This design was run with a modified .lib file in place of the original IHP SG13G2 PDK's. Gate delays, capacitances and power were changed (see the excerpt below), so these are not the results of the original IHP SG13G2. The PDK's .lef, .gds and wire RC files are unchanged.

==> config.mk <==
export PLATFORM = ihp-sg13g2
export DESIGN_NAME = seg_scan_driver
export DESIGN_NICKNAME = d
export VERILOG_FILES = /design/src/rtl/seg_scan_driver.sv
export SDC_FILE = /design/constraint.sdc
export NUM_CORES = 1
export LEC_CHECK = 0
export ABC_AREA = 1
export BUFFER_PORTS_ARGS = -buffer_cell sg13g2_buf_2
export CORE_MARGIN = 20
export CORE_UTILIZATION = 45
export DETAILED_ROUTE_END_ITERATION = 16
export LIB_FILES = /design/modified/sg13g2_stdcell_typ_1p20V_25C.lib
export MAX_ROUTING_LAYER = Metal4
export PLACE_DENSITY = 0.76
export SLEW_MARGIN = 20
export SYNTH_ARGS = -nofsm -noshare
export SYNTH_HDL_FRONTEND = slang
export SYNTH_SLANG_ARGS = --single-unit
==> constraint.sdc <==
create_clock -name clk -period 0.8 [get_ports clk]
set_input_delay 0.16 -clock clk [delete_from_list [all_inputs] [get_ports clk]]
set_output_delay 0.16 -clock clk [all_outputs]
set_load 0.03 [all_outputs]
==> src/rtl/seg_scan_driver.sv <==
// Four-digit multiplexed 7-segment scanner for an M.SS.m stopwatch display.
// Optional macro SEG_SCAN_LZB_EN blanks the minutes digit while it is zero.
module seg_scan_driver #(
  parameter int unsigned SCAN_DIV = 1000,
  parameter int unsigned GUARD    = 2
) (
  input  logic       clk,
  input  logic       reset,
  input  logic [3:0] min0,
  input  logic [3:0] sec1,
  input  logic [3:0] sec0,
  input  logic [3:0] milSec0,
  output logic [6:0] seg,
  output logic [3:0] an,
  output logic       dp
);

  localparam int unsigned     CNT_W   = 16;
  localparam logic [CNT_W-1:0] CNT_MAX = CNT_W'(SCAN_DIV - 1);
  localparam logic [CNT_W-1:0] GUARD_C = CNT_W'(GUARD);

  // Active-low segment pattern {g,f,e,d,c,b,a}; non-BCD values show a dash.
  function automatic logic [6:0] bcd_to_seg(input logic [3:0] v);
    logic [6:0] p;
    case (v)
      4'd0:    p = 7'b1000000;
      4'd1:    p = 7'b1111001;
      4'd2:    p = 7'b0100100;
      4'd3:    p = 7'b0110000;
      4'd4:    p = 7'b0011001;
      4'd5:    p = 7'b0010010;
      4'd6:    p = 7'b0000010;
      4'd7:    p = 7'b1111000;
      4'd8:    p = 7'b0000000;
      4'd9:    p = 7'b0010000;
      default: p = 7'b0111111;
    endcase
    return p;
  endfunction

  logic [CNT_W-1:0] cnt_r, cnt_nxt_s;
  logic [1:0]       idx_r, idx_nxt_s;
  logic [15:0]      snap_r, snap_nxt_s;
  logic             tick_s;
  logic [3:0]       digit_s;
  logic             blank_s;
  logic [6:0]       seg_nxt_s;
  logic [3:0]       an_nxt_s;
  logic             dp_nxt_s;

  // Scan state register: prescaler, digit index and frame snapshot.
  always_ff @(posedge clk or negedge reset) begin
    if (!reset) begin
      cnt_r  <= '0;
      idx_r  <= 2'd0;
      snap_r <= 16'h0000;
    end else begin
      cnt_r  <= cnt_nxt_s;
      idx_r  <= idx_nxt_s;
      snap_r <= snap_nxt_s;
    end
  end

  // Next-state logic; inputs are captured only as the last slot of a frame ends.
  always_comb begin
    tick_s     = (cnt_r == CNT_MAX);
    cnt_nxt_s  = cnt_r;
    idx_nxt_s  = idx_r;
    snap_nxt_s = snap_r;
    if (tick_s) begin
      cnt_nxt_s = '0;
      idx_nxt_s = idx_r + 2'd1;
      if (idx_r == 2'd3) begin
        snap_nxt_s = {min0, sec1, sec0, milSec0};
      end else begin
        snap_nxt_s = snap_r;
      end
    end else begin
      cnt_nxt_s = cnt_r + {{(CNT_W-1){1'b0}}, 1'b1};
    end
  end

  // Output selection from the current scan state.
  always_comb begin
    case (idx_r)
      2'd0:    digit_s = snap_r[3:0];
      2'd1:    digit_s = snap_r[7:4];
      2'd2:    digit_s = snap_r[11:8];
      2'd3:    digit_s = snap_r[15:12];
      default: digit_s = 4'd0;
    endcase
`ifdef SEG_SCAN_LZB_EN
    blank_s = (idx_r == 2'd3) && (snap_r[15:12] == 4'd0);
`else
    blank_s = 1'b0;
`endif
    if (blank_s) begin
      seg_nxt_s = 7'b1111111;
      dp_nxt_s  = 1'b1;
    end else begin
      seg_nxt_s = bcd_to_seg(digit_s);
      dp_nxt_s  = ~idx_r[0];
    end
    // Guard cycles keep every anode off so the previous digit cannot ghost.
    if (cnt_r < GUARD_C) begin
      an_nxt_s = 4'b1111;
    end else begin
      an_nxt_s = ~(4'b0001 << idx_r);
    end
  end

  // Output register: one cycle behind the selecting state, blank in reset.
  always_ff @(posedge clk or negedge reset) begin
    if (!reset) begin
      seg <= 7'b1111111;
      an  <= 4'b1111;
      dp  <= 1'b1;
    end else begin
      seg <= seg_nxt_s;
      an  <= an_nxt_s;
      dp  <= dp_nxt_s;
    end
  end

endmodule

==> ihp-sg13g2_excerpts/config.mk <==
# Some lines of ihp-sg13g2/config.mk
# The design's config.mk overrides what is set with ?=.
export DONT_USE_CELLS += \
sg13g2_lgcp_1 \
sg13g2_sighold \
sg13g2_slgcp_1 \
sg13g2_dfrbp_2
export MIN_ROUTING_LAYER    ?= Metal2
export MAX_ROUTING_LAYER    ?= Metal5
==> ihp-sg13g2_excerpts/tech.lef <==
# Some lines of ihp-sg13g2/lef/sg13g2_tech.lef
LAYER Metal2
  TYPE ROUTING ;
  DIRECTION VERTICAL ;
  PITCH 0.48 ;
  WIDTH 0.20 ;
END Metal2
LAYER Metal3
  TYPE ROUTING ;
  DIRECTION HORIZONTAL ;
  PITCH 0.42 ;
  WIDTH 0.20 ;
END Metal3
LAYER Metal4
  TYPE ROUTING ;
  DIRECTION VERTICAL ;
  PITCH 0.48 ;
  WIDTH 0.20 ;
END Metal4
LAYER Metal5
  TYPE ROUTING ;
  DIRECTION HORIZONTAL ;
  PITCH 0.42 ;
  WIDTH 0.20 ;
END Metal5
# Some lines of ihp-sg13g2/lef/sg13g2_stdcell.lef
SITE CoreSite
  CLASS CORE ;
  SIZE 0.48 BY 3.78 ;
END CoreSite
==> ihp-sg13g2_excerpts/setRC.tcl <==
# Some lines of ihp-sg13g2/setRC.tcl
# Resistance in kohm and capacitance in pF, per um of wire. Final timing uses extracted values instead.
set_layer_rc -layer Metal2 -resistance 2.53519E-03 -capacitance 1.69121E-04
set_layer_rc -layer Metal3 -resistance 1.54329E-03 -capacitance 1.82832E-04
set_layer_rc -layer Metal4 -resistance 6.31424E-04 -capacitance 1.66454E-04
set_layer_rc -layer Metal5 -resistance 6.84051E-04 -capacitance 8.57431E-05
set_wire_rc -signal -resistance 2.07259E-03 -capacitance 1.73072E-04
set_wire_rc -clock -resistance 2.48603E-03 -capacitance 1.44812E-04
==> ihp-sg13g2_excerpts/modified/cells.lib <==
/* modified .lib (not the original values) */
/* An excerpt, not the whole library; the values are the modified ones that the flow read. Cells:
   for some kinds of gate, the type with the most total area after synthesis (run 1). It also covers
   part of the worst setup path after layout (run 1). Some of that path's arcs have their delay
   table, with only the index points near the path's slews and loads. Of an arc's conditions, only
   those that set its delay on the path are kept. The other tables are samples, cut to their first
   index points. Everything else is left out. */
/* /design/modified/sg13g2_stdcell_typ_1p20V_25C.lib (modified) */
library (sg13g2_stdcell_typ_1p20V_25C) {
  delay_model : table_lookup;
  capacitive_load_unit (1,pf);
  leakage_power_unit : "1pW";
  time_unit : "1ns";
  voltage_unit : "1V";
  nom_voltage : 1.2;
  power_lut_template (POWER_7x7ds1) {
    variable_1 : input_transition_time;
    variable_2 : total_output_net_capacitance;
  }
  lu_table_template (TIMING_DELAY_7x7ds1) {
    variable_1 : input_net_transition;
    variable_2 : total_output_net_capacitance;
  }
  power_lut_template (passive_POWER_7x1ds1) {
    variable_1 : input_transition_time;
  }
  cell (sg13g2_a21oi_2) {
    area : 14.5152;
    cell_leakage_power : 93.8679;
    pin (Y) {
      direction : "output";
      function : "!((A1*A2)+B1)";
      timing () {
        related_pin : "B1";
        timing_sense : negative_unate;
        timing_type : combinational;
        when : "(A1 * !A2)";
        cell_rise (TIMING_DELAY_7x7ds1) {
          index_1 ("0.0186, 0.0966");
          index_2 ("0.001, 0.0468, 0.078");
          values ( \
            "0.0317574, 0.139986, 0.211508", \
            "0.0521829, 0.167823, 0.239529" \
          );
        }
      }
      internal_power () {
        related_pin : "B1";
        rise_power (POWER_7x7ds1) {
          index_1 ("0.0186, 0.0966");
          index_2 ("0.001, 0.0468, 0.078");
          values ( \
            "0.00750819, 0.00923548, 0.0090947", \
            "0.00748498, 0.00848836, 0.00839889" \
          );
        }
      }
    }
    pin (A1) {
      direction : "input";
      capacitance : 0.00435978;
    }
    pin (A2) {
      direction : "input";
      capacitance : 0.00456021;
    }
    pin (B1) {
      direction : "input";
      capacitance : 0.00423008;
    }
  }
  cell (sg13g2_and3_1) {
    area : 12.7008;
    cell_leakage_power : 71.8644;
    pin (X) {
      direction : "output";
      function : "(A*B*C)";
      timing () {
        related_pin : "A";
        timing_sense : positive_unate;
        timing_type : combinational;
        cell_rise (TIMING_DELAY_7x7ds1) {
          index_1 ("0.0186, 0.0966, 0.174");
          index_2 ("0.001, 0.0234");
          values ( \
            "0.0800114, 0.147302", \
            "0.108313, 0.176058", \
            "0.128916, 0.198027" \
          );
        }
      }
    }
    pin (A) {
      direction : "input";
      capacitance : 0.001775;
    }
    pin (B) {
      direction : "input";
      capacitance : 0.00176009;
    }
    pin (C) {
      direction : "input";
      capacitance : 0.00176574;
    }
  }
  cell (sg13g2_buf_4) {
    area : 14.5152;
    pin (X) {
      direction : "output";
      function : "A";
      timing () {
        related_pin : "A";
        timing_sense : positive_unate;
        timing_type : combinational;
        cell_rise (TIMING_DELAY_7x7ds1) {
          index_1 ("0.0186, 0.0966");
          index_2 ("0.001, 0.0936");
          values ( \
            "0.0545643, 0.112783", \
            "0.0866727, 0.145803" \
          );
        }
      }
    }
    pin (A) {
      direction : "input";
      capacitance : 0.00351704;
    }
  }
  cell (sg13g2_buf_8) {
    area : 23.5872;
    cell_leakage_power : 332.491;
    pin (X) {
      direction : "output";
      function : "A";
    }
    pin (A) {
      direction : "input";
      capacitance : 0.00813749;
    }
  }
  cell (sg13g2_dfrbpq_1) {
    area : 48.9888;
    cell_leakage_power : 245.048;
    pin (Q) {
      direction : "output";
      function : "IQ";
      timing () {
        related_pin : "CLK";
        timing_sense : non_unate;
        timing_type : rising_edge;
        cell_fall (TIMING_DELAY_7x7ds1) {
          index_1 ("0.0186, 0.0966");
          index_2 ("0.001, 0.0234");
          values ( \
            "0.0879424, 0.119197", \
            "0.10938, 0.140706" \
          );
        }
      }
    }
    pin (CLK) {
      direction : "input";
      capacitance : 0.00279738;
      internal_power () {
        rise_power (passive_POWER_7x1ds1) {
          index_1 ("0.0186, 0.0966");
          values ( \
            "0.0152446, 0.0147115" \
          );
        }
      }
    }
    pin (D) {
      direction : "input";
      capacitance : 0.00143382;
    }
    pin (RESET_B) {
      direction : "input";
      capacitance : 0.00513753;
    }
    ff (IQ,IQN) {
      clear : "RESET_B'";
      clocked_on : "CLK";
      next_state : "D";
    }
  }
  cell (sg13g2_inv_1) {
    area : 5.4432;
    cell_leakage_power : 31.5016;
    pin (Y) {
      direction : "output";
      function : "!(A)";
      timing () {
        related_pin : "A";
        timing_sense : negative_unate;
        timing_type : combinational;
        cell_rise (TIMING_DELAY_7x7ds1) {
          index_1 ("0.0186, 0.0966");
          index_2 ("0.001, 0.0234");
          values ( \
            "0.0102824, 0.0424484", \
            "0.0199167, 0.0636895" \
          );
        }
      }
      internal_power () {
        related_pin : "A";
        rise_power (POWER_7x7ds1) {
          index_1 ("0.0186, 0.0966");
          index_2 ("0.001, 0.0234");
          values ( \
            "0.00188278, 0.00242114", \
            "0.00188222, 0.00212145" \
          );
        }
      }
    }
    pin (A) {
      direction : "input";
      capacitance : 0.00200722;
    }
  }
  cell (sg13g2_nand2_1) {
    area : 7.2576;
    cell_leakage_power : 48.7474;
    pin (Y) {
      direction : "output";
      function : "!(A*B)";
    }
    pin (A) {
      direction : "input";
      capacitance : 0.00251076;
    }
    pin (B) {
      direction : "input";
      capacitance : 0.00259096;
    }
  }
  cell (sg13g2_nand4_1) {
    area : 10.8864;
    pin (Y) {
      direction : "output";
      function : "!(A*B*C*D)";
      timing () {
        related_pin : "B";
        timing_sense : negative_unate;
        timing_type : combinational;
        cell_fall (TIMING_DELAY_7x7ds1) {
          index_1 ("0.0186, 0.0966, 0.174");
          index_2 ("0.001, 0.0234");
          values ( \
            "0.0534174, 0.186898", \
            "0.0728284, 0.210919", \
            "0.086652, 0.233696" \
          );
        }
      }
    }
    pin (A) {
      direction : "input";
      capacitance : 0.0024978;
    }
    pin (B) {
      direction : "input";
      capacitance : 0.002619;
    }
    pin (C) {
      direction : "input";
      capacitance : 0.00263529;
    }
    pin (D) {
      direction : "input";
      capacitance : 0.00260943;
    }
  }
  cell (sg13g2_nor2_1) {
    area : 7.2576;
    cell_leakage_power : 43.9495;
    pin (Y) {
      direction : "output";
      function : "!(A+B)";
    }
    pin (A) {
      direction : "input";
      capacitance : 0.00246295;
    }
    pin (B) {
      direction : "input";
      capacitance : 0.00236444;
    }
  }
  cell (sg13g2_nor2_2) {
    area : 10.8864;
    pin (Y) {
      direction : "output";
      function : "!(A+B)";
      timing () {
        related_pin : "B";
        timing_sense : negative_unate;
        timing_type : combinational;
        cell_fall (TIMING_DELAY_7x7ds1) {
          index_1 ("0.0186, 0.0966");
          index_2 ("0.001, 0.0234, 0.039");
          values ( \
            "0.0126445, 0.0304707, 0.0416351", \
            "0.0247253, 0.0557119, 0.0700416" \
          );
        }
      }
    }
    pin (A) {
      direction : "input";
      capacitance : 0.00470069;
    }
    pin (B) {
      direction : "input";
      capacitance : 0.0045395;
    }
  }
  cell (sg13g2_o21ai_1) {
    area : 9.072;
    cell_leakage_power : 73.4512;
    pin (Y) {
      direction : "output";
      function : "!((A1+A2)*B1)";
      timing () {
        related_pin : "A1";
        timing_sense : negative_unate;
        timing_type : combinational;
        cell_rise (TIMING_DELAY_7x7ds1) {
          index_1 ("0.0186, 0.0966, 0.174");
          index_2 ("0.001, 0.0234, 0.039");
          values ( \
            "0.0380997, 0.127467, 0.188661", \
            "0.0543485, 0.145938, 0.207293", \
            "0.0649139, 0.161746, 0.223325" \
          );
        }
      }
    }
    pin (A1) {
      direction : "input";
      capacitance : 0.00266352;
    }
    pin (A2) {
      direction : "input";
      capacitance : 0.00263907;
    }
    pin (B1) {
      direction : "input";
      capacitance : 0.00253561;
    }
  }
  cell (sg13g2_xnor2_1) {
    area : 14.5152;
    cell_leakage_power : 91.5405;
    pin (Y) {
      direction : "output";
      function : "!(A^B)";
      timing () {
        related_pin : "A";
        timing_sense : non_unate;
        timing_type : combinational;
        cell_rise (TIMING_DELAY_7x7ds1) {
          index_1 ("0.0186, 0.0966");
          index_2 ("0.001, 0.0234");
          values ( \
            "0.0342695, 0.117441", \
            "0.0516208, 0.137707" \
          );
        }
      }
    }
    pin (A) {
      direction : "input";
      capacitance : 0.00410391;
    }
    pin (B) {
      direction : "input";
      capacitance : 0.00371447;
    }
  }
}
The following results are with the modified .lib, not the original.
Word-level counts from Yosys, hierarchy flattened --
Memories as Yosys holds them, arrays and structs flattened. A register that Yosys moved wholly into a read port is not among the register bits. Cells that the tools add are included.
Operators by class: $lt $le $gt $ge 1, reduce and logical (&&, ||, !) cells 3, $add $sub $neg 2, equality and inequality tests 4, muxes and demuxes 3, bitwise operators 2, shift operators 1
Operator list (number):
- 16-bit by 1-bit adder with 16-bit output (second input constant) | 1
- 16-bit by 10-bit == test with 1-bit output (second input constant) | 1
- 16-bit by 2-bit < comparator with 1-bit output (second input constant) | 1
- 16-bit two-way mux | 1
- 4-bit case mux with 4 select lines | 1
- 2-bit == test (second input constant) | 2
- 4-bit two-way mux | 1
- 4-bit NOT | 1
- 1-bit by 2-bit left shift with 4-bit output (first input constant) | 1
- 2-bit by 1-bit adder with 2-bit output (second input constant) | 1
- 2-bit by 1-bit == test with 1-bit output (second input constant) | 1
- 2-bit logical NOT | 1
- 2-bit AND reduction | 1
- 1-bit logical NOT | 1
- 1-bit NOT | 1
Storage, ports and cells: input bits 18, memories 1, register bits after elaboration 39, output and inout port bits 12, ROM bits 112
Memories:
- (no name shown) | depth 16, bits a word 7, read ports 1, clocked after memory_dff 1, write ports 0, line 25 | case (v)

Logic depth before layout (Yosys ltp) --
Gate-level depths: netlist (run 1).
word-level depth 3, mapped depth 9, depth with buffers taken out 9

Worst setup path after synthesis (run 1) --
Ideal clock, no wire load.
path kind flip-flop to flip-flop, start reg cnt_r[1], end reg snap_r[9], required time 0.733 ns, library setup time 0.067 ns, slack 0.113 ns, cell stages (with the launch flop) 8, arrival 0.620 ns, clock period less this slack 0.687 ns, cell sequence dfrbpq_1 > nand3_1 > nor4_1 > nand4_1 > nor2_2 > buf_8 > nor2_2 > a21oi_2
On the way: cells in the longest elaborated chain, start to end 2
RTL lines:
- start: declaration | line 41 | logic [CNT_W-1:0] cnt_r, cnt_nxt_s;
- start signal: assignment | line 58 | cnt_r <= cnt_nxt_s;
- 16-bit by 10-bit == test with 1-bit output | line 66 | tick_s = (cnt_r == CNT_MAX);
- 2-bit AND reduction (no line)
- end signal: assignment | line 60 | snap_r <= snap_nxt_s;
- end: declaration | line 43 | logic [15:0] snap_r, snap_nxt_s;
No other way between the ends. A chain may end at the register's enable or synchronous reset.

Worst setup path in the final report (run 1) --
start reg cnt_r[12], end reg snap_r[0]
The elaborated chain is that of the path after synthesis.

Cells and area after synthesis (run 1), for the excerpt's cell types --
Instances and area:
- dfrbpq_1 | number 46, area 2253.5 µm²
- inv_1 | number 55, area 299.4 µm²
- a21oi_2 | number 16, area 232.2 µm²
- nor2_1 | number 27, area 196.0 µm²
- nor2_2 | number 15, area 163.3 µm²
- nand2_1 | number 12, area 87.1 µm²
- xnor2_1 | number 6, area 87.1 µm²
- buf_8 | number 3, area 70.8 µm²
- o21ai_1 | number 6, area 54.4 µm²
- nand4_1 | number 3, area 32.7 µm²
- and3_1 | number 1, area 12.7 µm²
- other types (12) | number 39, area 415.4 µm²
- all cells | number 229, area 3904.5 µm²

Worst setup path after layout (run 1), arc by arc --
With extracted wires. A load is pins plus wire; the timer also models wire resistance, so a delay can differ from the table's value at that load.
Start of the path: path kind flip-flop to flip-flop, clock arrival at the launching flip-flop 0.1633 ns
Arc by arc:
- dfrbpq_1 | pins CLK->Q, edges rise->fall, input wire delay 0.0000 ns, input transition 0.0328 ns, load 0.0090 pF, cell delay 0.1030 ns, arrival at the output 0.2662 ns
- inv_1 | pins A->Y, edges fall->rise, input wire delay 0.0000 ns, input transition 0.0207 ns, load 0.0051 pF, cell delay 0.0164 ns, arrival at the output 0.2827 ns
- nand4_1 | pins D->Y, edges rise->fall, input wire delay 0.0000 ns, input transition 0.0140 ns, load 0.0061 pF, cell delay 0.0917 ns, arrival at the output 0.3744 ns
- nor4_2 | pins D->Y, edges fall->rise, input wire delay 0.0001 ns, input transition 0.0767 ns, load 0.0097 pF, cell delay 0.0853 ns, arrival at the output 0.4598 ns
- nand4_1 | pins B->Y, edges rise->fall, input wire delay 0.0001 ns, input transition 0.0915 ns, load 0.0100 pF, cell delay 0.1270 ns, arrival at the output 0.5869 ns
- nor2_2 | pins A->Y, edges fall->rise, input wire delay 0.0001 ns, input transition 0.1084 ns, load 0.0225 pF, cell delay 0.0879 ns, arrival at the output 0.6749 ns
- buf_4 | pins A->X, edges rise->rise, input wire delay 0.0002 ns, input transition 0.0724 ns, load 0.0477 pF, cell delay 0.1060 ns, arrival at the output 0.7812 ns
- nor2_2 | pins B->Y, edges rise->fall, input wire delay 0.0008 ns, input transition 0.0488 ns, load 0.0065 pF, cell delay 0.0230 ns, arrival at the output 0.8049 ns
- a21oi_2 | pins B1->Y, edges fall->rise, input wire delay 0.0000 ns, input transition 0.0151 ns, load 0.0033 pF, cell delay 0.0362 ns, arrival at the output 0.8412 ns
End of the path: arrival 0.8412 ns, required time 0.8979 ns, slack 0.0567 ns

The following results are with the modified .lib, not the original.
==> results.toml, run 1 <==
[cts]
clock_sinks = 46
htree_levels = 3
clk_pin_slew_ns = 0.03
clkLatencyLatePin_ns = 0.16
cts_tree = "done"
cts-root-buf = "buf_4"
clockBufferDepth = 2
hold_buffers = 0
numCtsBuffers = 9

[cells_and_area]
drive_gt1_share_pct = 30.3
nets = 305
finalInstanceArea_sq_um = 4450
synthToLayoutAreaGrowth_pct = 14.1
n_antenna_cell = 0
fillerInstances = 444
final_util_pct = 55.3

[sta]
slew_headroom_pct = 91.8
worst_pin_slew_ns = 0.206
finalHoldViolCount = 0
min_period_over_period_pct = 92.9
skew_ns = 0.00274
setup_slack_ns = 0.0567
fanout_violations = 0
setup_viol = 0
clock.fmax_mhz = 1350
final-max-slew-violation-count = 0
post-route-min-period_ns = 0.743

[pwr]
power.share.switching_pct = 9.48
p_leak_nw = 173
power_density_nw_per_um2 = 1190
pwr-share-comb_pct = 1.7
p_seq_share_pct = 77.3
intPower_mw = 4.79
ir_drop_v = 0.0145
p_switching_mw = 0.501
clockPowerShare_pct = 21.1

[yosys]
synth.most_common_cell = "inv_1"
synth_top_area_cell = "dfrbpq_1"
ys_warn_count = 1
netlist.area_leader.share_pct = 57.7
synth_ff_type = "dfrbpq_1"
synth_cells = 229
avgSynthCellArea_sq_um = 17.1
synth_seq_cells = 46
synth_common_cells = "inv_1, dfrbpq_1, nor2_1, a21oi_2, nor2_2"
synth_area_leaders = "dfrbpq_1, inv_1, a21oi_2, nor2_1, nor2_2"
synth_cell_type_count = 23
syn_nets = 247
yosysSeqAreaShare_pct = 57.7
syn_area_sq_um = 3900

[critical_path]
critPathArrivalTime_ns = 0.84
critical_path_class = "reg2reg"
path_max_fanout = 8
cp-end-kind = "flop"
required_ns = 0.90
worst_setup_path_start_kind = "flop"

[placement]
dp_slack_ns = 0.0136
placed_cell_area_sq_um = 4230
io_buffers = 29
dp_hpwl_microns = 4430
gp_congestion = 0.616

[global_routing]
grt_pass1_vias = 1591
antenna_found_initial = 0
grt_usage_pct = 6.24
grt_max_degree = 9
grt_pass1_wl_microns = 8990
globalRouteOverflowTotal = 0

[detailed_routing]
via_count = 1544
wl_per_cell_microns = 19.5
drc_errors = 0
drt_iter0_drc = 70
drt_pass1_iterations = 4
vias_per_cell = 5.38
wl_microns = 5590
ant_nets = 0

[floorplan]
core_sq_um = 8050
core.rowCount = 23
dieArea_sq_um = 17700
io_pins = 30
tap_cells = 0
fp.dieW_microns = 133
die_h_microns = 133
start_util_pct = 48.5

[flow_run]
max_cap_violations = 0

[outcome]
status = "complete, no violations"

[min_path]
worst_hold_path_type = "in2reg"
logic make-up after synthesis:
| family | after synthesis | synth area share (%) |
|---|---|---|
| xor+xnor | 7 | 2.60 |
| buf+inv | 60 | 9.85 |
| simple gates | 85 | 20.1 |
| compound gates | 31 | 9.71 |
| flops | 46 | 57.7 |
worst max-delay path, stage by stage, from the launching register on:
cell	delay (ns)
dfrbpq_1	0.10
inv_1	0.02
nand4_1	0.09
nor4_2	0.09
nand4_1	0.13
nor2_2	0.09
buf_4	0.11
nor2_2	0.02
a21oi_2	0.04
path summary, 6_finish.rpt:
path | endpoint | slack [ns] | startpoint | cells past startpoint
min in group asynchronous | cnt_r[13] | 0.14 | reset | 1
max in group asynchronous | snap_r[8] | 0.43 | reset | 3
hold / removal | snap_r[13] | 0.1 | min0[1] | 3
setup / recovery | snap_r[0] | 0.06 | cnt_r[12] | 8
hold reg to reg | dp | 0.14 | idx_r[0] | 0
setup reg to reg | snap_r[0] | 0.06 | cnt_r[12] | 8
area by class of cell:
type | instances | area, sq um | area share, %
Clock buffer | 11 | 149 | 3.34
Inverter | 57 | 314 | 7.05
Sequential cell | 46 | 2250 | 50.6
Multi-Input combinational cell | 123 | 1290 | 28.9
Timing Repair Buffer | 50 | 450 | 10.1
cells in the final DEF (no fill, tap or decap):
cell type  netlist  layout
nor4_2           2       4
nor2_2          15      15
buf_1            0      14
buf_2            0      34
nand3_1          4       4
nand2_1         12      12
nor4_1           4       2
inv_1           55      55
nor2_1          27      27
and3_1           1       1
xor2_1           1       1
buf_4            0      13
o21ai_1          6       6
nand4_1          3       3
dfrbpq_1        46      46
a21oi_2         16      16
nor3_2           2       2
a221oi_1         1       1
inv_2            2       2
a22oi_1          3       3
nor2b_1          6       6
nand2_2          1       1
a21oi_1          5       5
xnor2_1          6       6
nor3_1           8       8
through the flow:
step	setup TNS [ns]	hold WS [ns]	std cells	power, mW
after detailed placement	0	0.138	272	4.21
after global routing	-0.0198	0.0821	287	5.40
after CTS	0	0.0919	283	5.32
after floorplan	0	0.122	229	4.13
after global placement	0	0.136	272	4.21
final	0	0.0971	287	5.29
state kept, by name (all words and copies together) (netlist names):
| register | cells |
|---|---|
| cnt_r | 16 |
| idx_r | 2 |
| dp | 1 |
| an | 4 |
| snap_r | 16 |
| seg | 7 |
power by group through the flow:
| stage | sequential (mW) | clock [mW] | combinational (mW) |
|---|---|---|---|
| floorplan | 4.12 | 0 | 0.0104 |
| global placement | 4.12 | 0 | 0.0871 |
| detailed placement | 4.12 | 0 | 0.0887 |
| CTS | 4.08 | 1.15 | 0.0887 |
| global route | 4.08 | 1.22 | 0.0961 |
| finish | 4.08 | 1.11 | 0.0874 |
per-layer routing:
metal / vias up / GRT usage, % / wire, microns / part of all wire (%)
Metal5: - / - / 0 / 0
Metal4: 0 / 0 / 130 / 2.3
Metal3: 23 / 7.13 / 2450 / 44
Metal2: 662 / 11.3 / 3020 / 54
Metal1: 859 / - / - / -
what timing repair did:
| action | CTS | global route |
|---|---|---|
| setup endpoints to repair | 0 | 17 |
| setup buffers | 0 | 4 |
| gates resized for setup | 0 | 6 |
No activity file was read; power rests on OpenSTA's default activity.
==> run 2, diff against run 1 <==
--- a/config.mk
+++ b/config.mk
@@ -12,7 +12,8 @@
 export DETAILED_ROUTE_END_ITERATION = 16
 export LIB_FILES = /design/modified/sg13g2_stdcell_typ_1p20V_25C.lib
 export MAX_ROUTING_LAYER = Metal4
-export PLACE_DENSITY = 0.76
+export PLACE_DENSITY_LB_ADDON = 0.1
+export SETUP_SLACK_MARGIN = 0.2
 export SLEW_MARGIN = 20
 export SYNTH_ARGS = -nofsm -noshare
 export SYNTH_HDL_FRONTEND = slang
The following results are with the modified .lib, not the original.
==> results.toml, run 2 (synthesis results as in run 1) <==
[global_routing]
antenna_found_initial = 0
grt_pass1_wl_microns = 10100
globalRouteOverflowTotal = 0
grt_pass1_vias = 1816
grt_max_degree = 9
grt_usage_pct = 7.20

[sta]
setup_viol = 0
min_period_over_period_pct = 91.3
post-route-min-period_ns = 0.731
final-max-slew-violation-count = 0
setup_slack_ns = 0.0694
finalHoldViolCount = 0
worst_pin_slew_ns = 0.129
skew_ns = 0.00408
rsz0062_at_grt = "yes"
fanout_violations = 0
slew_headroom_pct = 94.8
totalNegativeSetupSlack_ns = 0
clock.fmax_mhz = 1370

[floorplan]
start_util_pct = 48.5
die_h_microns = 133
tap_cells = 0
fp.dieW_microns = 133
core.rowCount = 23
dieArea_sq_um = 17700
io_pins = 30
core_sq_um = 8050

[placement]
placed_cell_area_sq_um = 4350
dp_hpwl_microns = 4390
dp_slack_ns = 0.00996
dp.cells = 277
io_buffers = 29
gp_congestion = 0.609

[detailed_routing]
drc_errors = 0
wl_per_cell_microns = 19.6
wl_metal2_microns = 3480
drt_pass1_iterations = 4
ant_nets = 0
metal4_wirelength_microns = 42
drt_iter0_drc = 59
wl_metal3_microns = 2840
via_count = 1665
vias_per_cell = 5.12
wl_microns = 6360

[cts]
clkLatencyLatePin_ns = 0.17
hold_buffers = 0
cts-root-buf = "buf_4"
clock_sinks = 46
clk_pin_slew_ns = 0.04
clockBufferDepth = 2
numCtsBuffers = 9
cts_tree = "done"
htree_levels = 3

[critical_path]
critical_path_class = "reg2reg"
critPathArrivalTime_ns = 0.84
reg2reg_to = "idx_r[0]"
crit_path_end = "idx_r[0]"
critPathLaunch = "cnt_r[11]"
r2r-start = "cnt_r[11]"
r2r_setup_slack_ns = 0.07
path_max_fanout = 2
worst_setup_path_start_kind = "flop"
required_ns = 0.91
cp-end-kind = "flop"
rr_worst_depth = 9

[pwr]
power_density_nw_per_um2 = 1060
p_leak_nw = 145
ir_drop_v = 0.00804

[cells_and_area]
final_common_cell = "inv_1"
fin_cells = 325
final_cell_mix = "inv_1, buf_2, dfrbpq_1, buf_1, nor2_2"
finalInstanceArea_sq_um = 5050
final_util_pct = 62.7
n_antenna_cell = 0
reg.largest.list = "cnt_r (16), snap_r (16), seg (7)"
synthToLayoutAreaGrowth_pct = 29.3
nets = 338
drive_gt1_share_pct = 41.5

[min_path]
worst_hold_path_type = "in2reg"

[flow_run]
max_cap_violations = 0

[outcome]
status = "complete, no violations"
[run 2: cell types whose count changed in the layout (fill, tap and decap cells not counted), moves of 4 or more]
cell,change
buf_1,+22
nor2_1,-13
nor2_2,+13
dfrbpq_1,-7
dfrbpq_2,+7
buf_2,+6
inv_2,+5
buf_16,+4
buf_8,+4
nand2_1,-4
nand2_2,+4
nor3_1,-4
nor3_2,+4
[run 2: how the worst min path moves through the flow]
stage / cells past startpoint / startpoint / endpoint
after floorplan: 0 / idx_r[0] / dp
after global placement: 0 / idx_r[0] / dp
after detailed placement: 0 / idx_r[0] / dp
after CTS: 3 / min0[0] / snap_r[12]
after global routing: 3 / sec1[2] / snap_r[10]
final: 3 / min0[0] / snap_r[12]
[run 2: repair_timing]
action	4_1_cts	5_1_grt
resized for setup	16	35
pin swaps	7	12
setup endpoints to repair	38	41
setup buffers	19	13
[run 2: cell type report]
class                   count  area [sq um]
repair buffers             83           896
inverters                  57           328
multi-input cells         123          1380
clock buffers              11           149
flip-flops and latches     46          2270
clock inverters             5          27.2
fillers                   439          3000
[run 2: critical path, stage by stage, from the launching register on]
cell	delay [ns]
dfrbpq_2	0.11
inv_2	0.01
nand4_1	0.09
nor4_2	0.09
nand4_1	0.11
buf_1	0.07
buf_1	0.04
buf_1	0.04
buf_1	0.05
xnor2_1	0.05
[run 2: routing by layer]
layer	up-vias	share of wire (%)	global-route usage (%)
Metal1	940	-	-
Metal2	717	55	12.7
Metal3	8	45	8.48
Metal4	0	0.66	0
Metal5	-	0	-
[run 2: report_power, final]
group / internal, mW / total (mW) / switching, mW
Combinational: 0.0499 / 0.0935 / 0.0436
Sequential: 4.09 / 4.09 / 0
Clock: 0.680 / 1.18 / 0.500
[run 2: metrics by stage]
| step | hold slack (ns) | power [mW] |
|---|---|---|
| detailed placement | 0.136 | 4.22 |
| floorplan | 0.122 | 4.14 |
| global placement | 0.138 | 4.22 |
| finish | 0.0904 | 5.36 |
| CTS | 0.0819 | 5.40 |
| global route | 0.0693 | 5.50 |
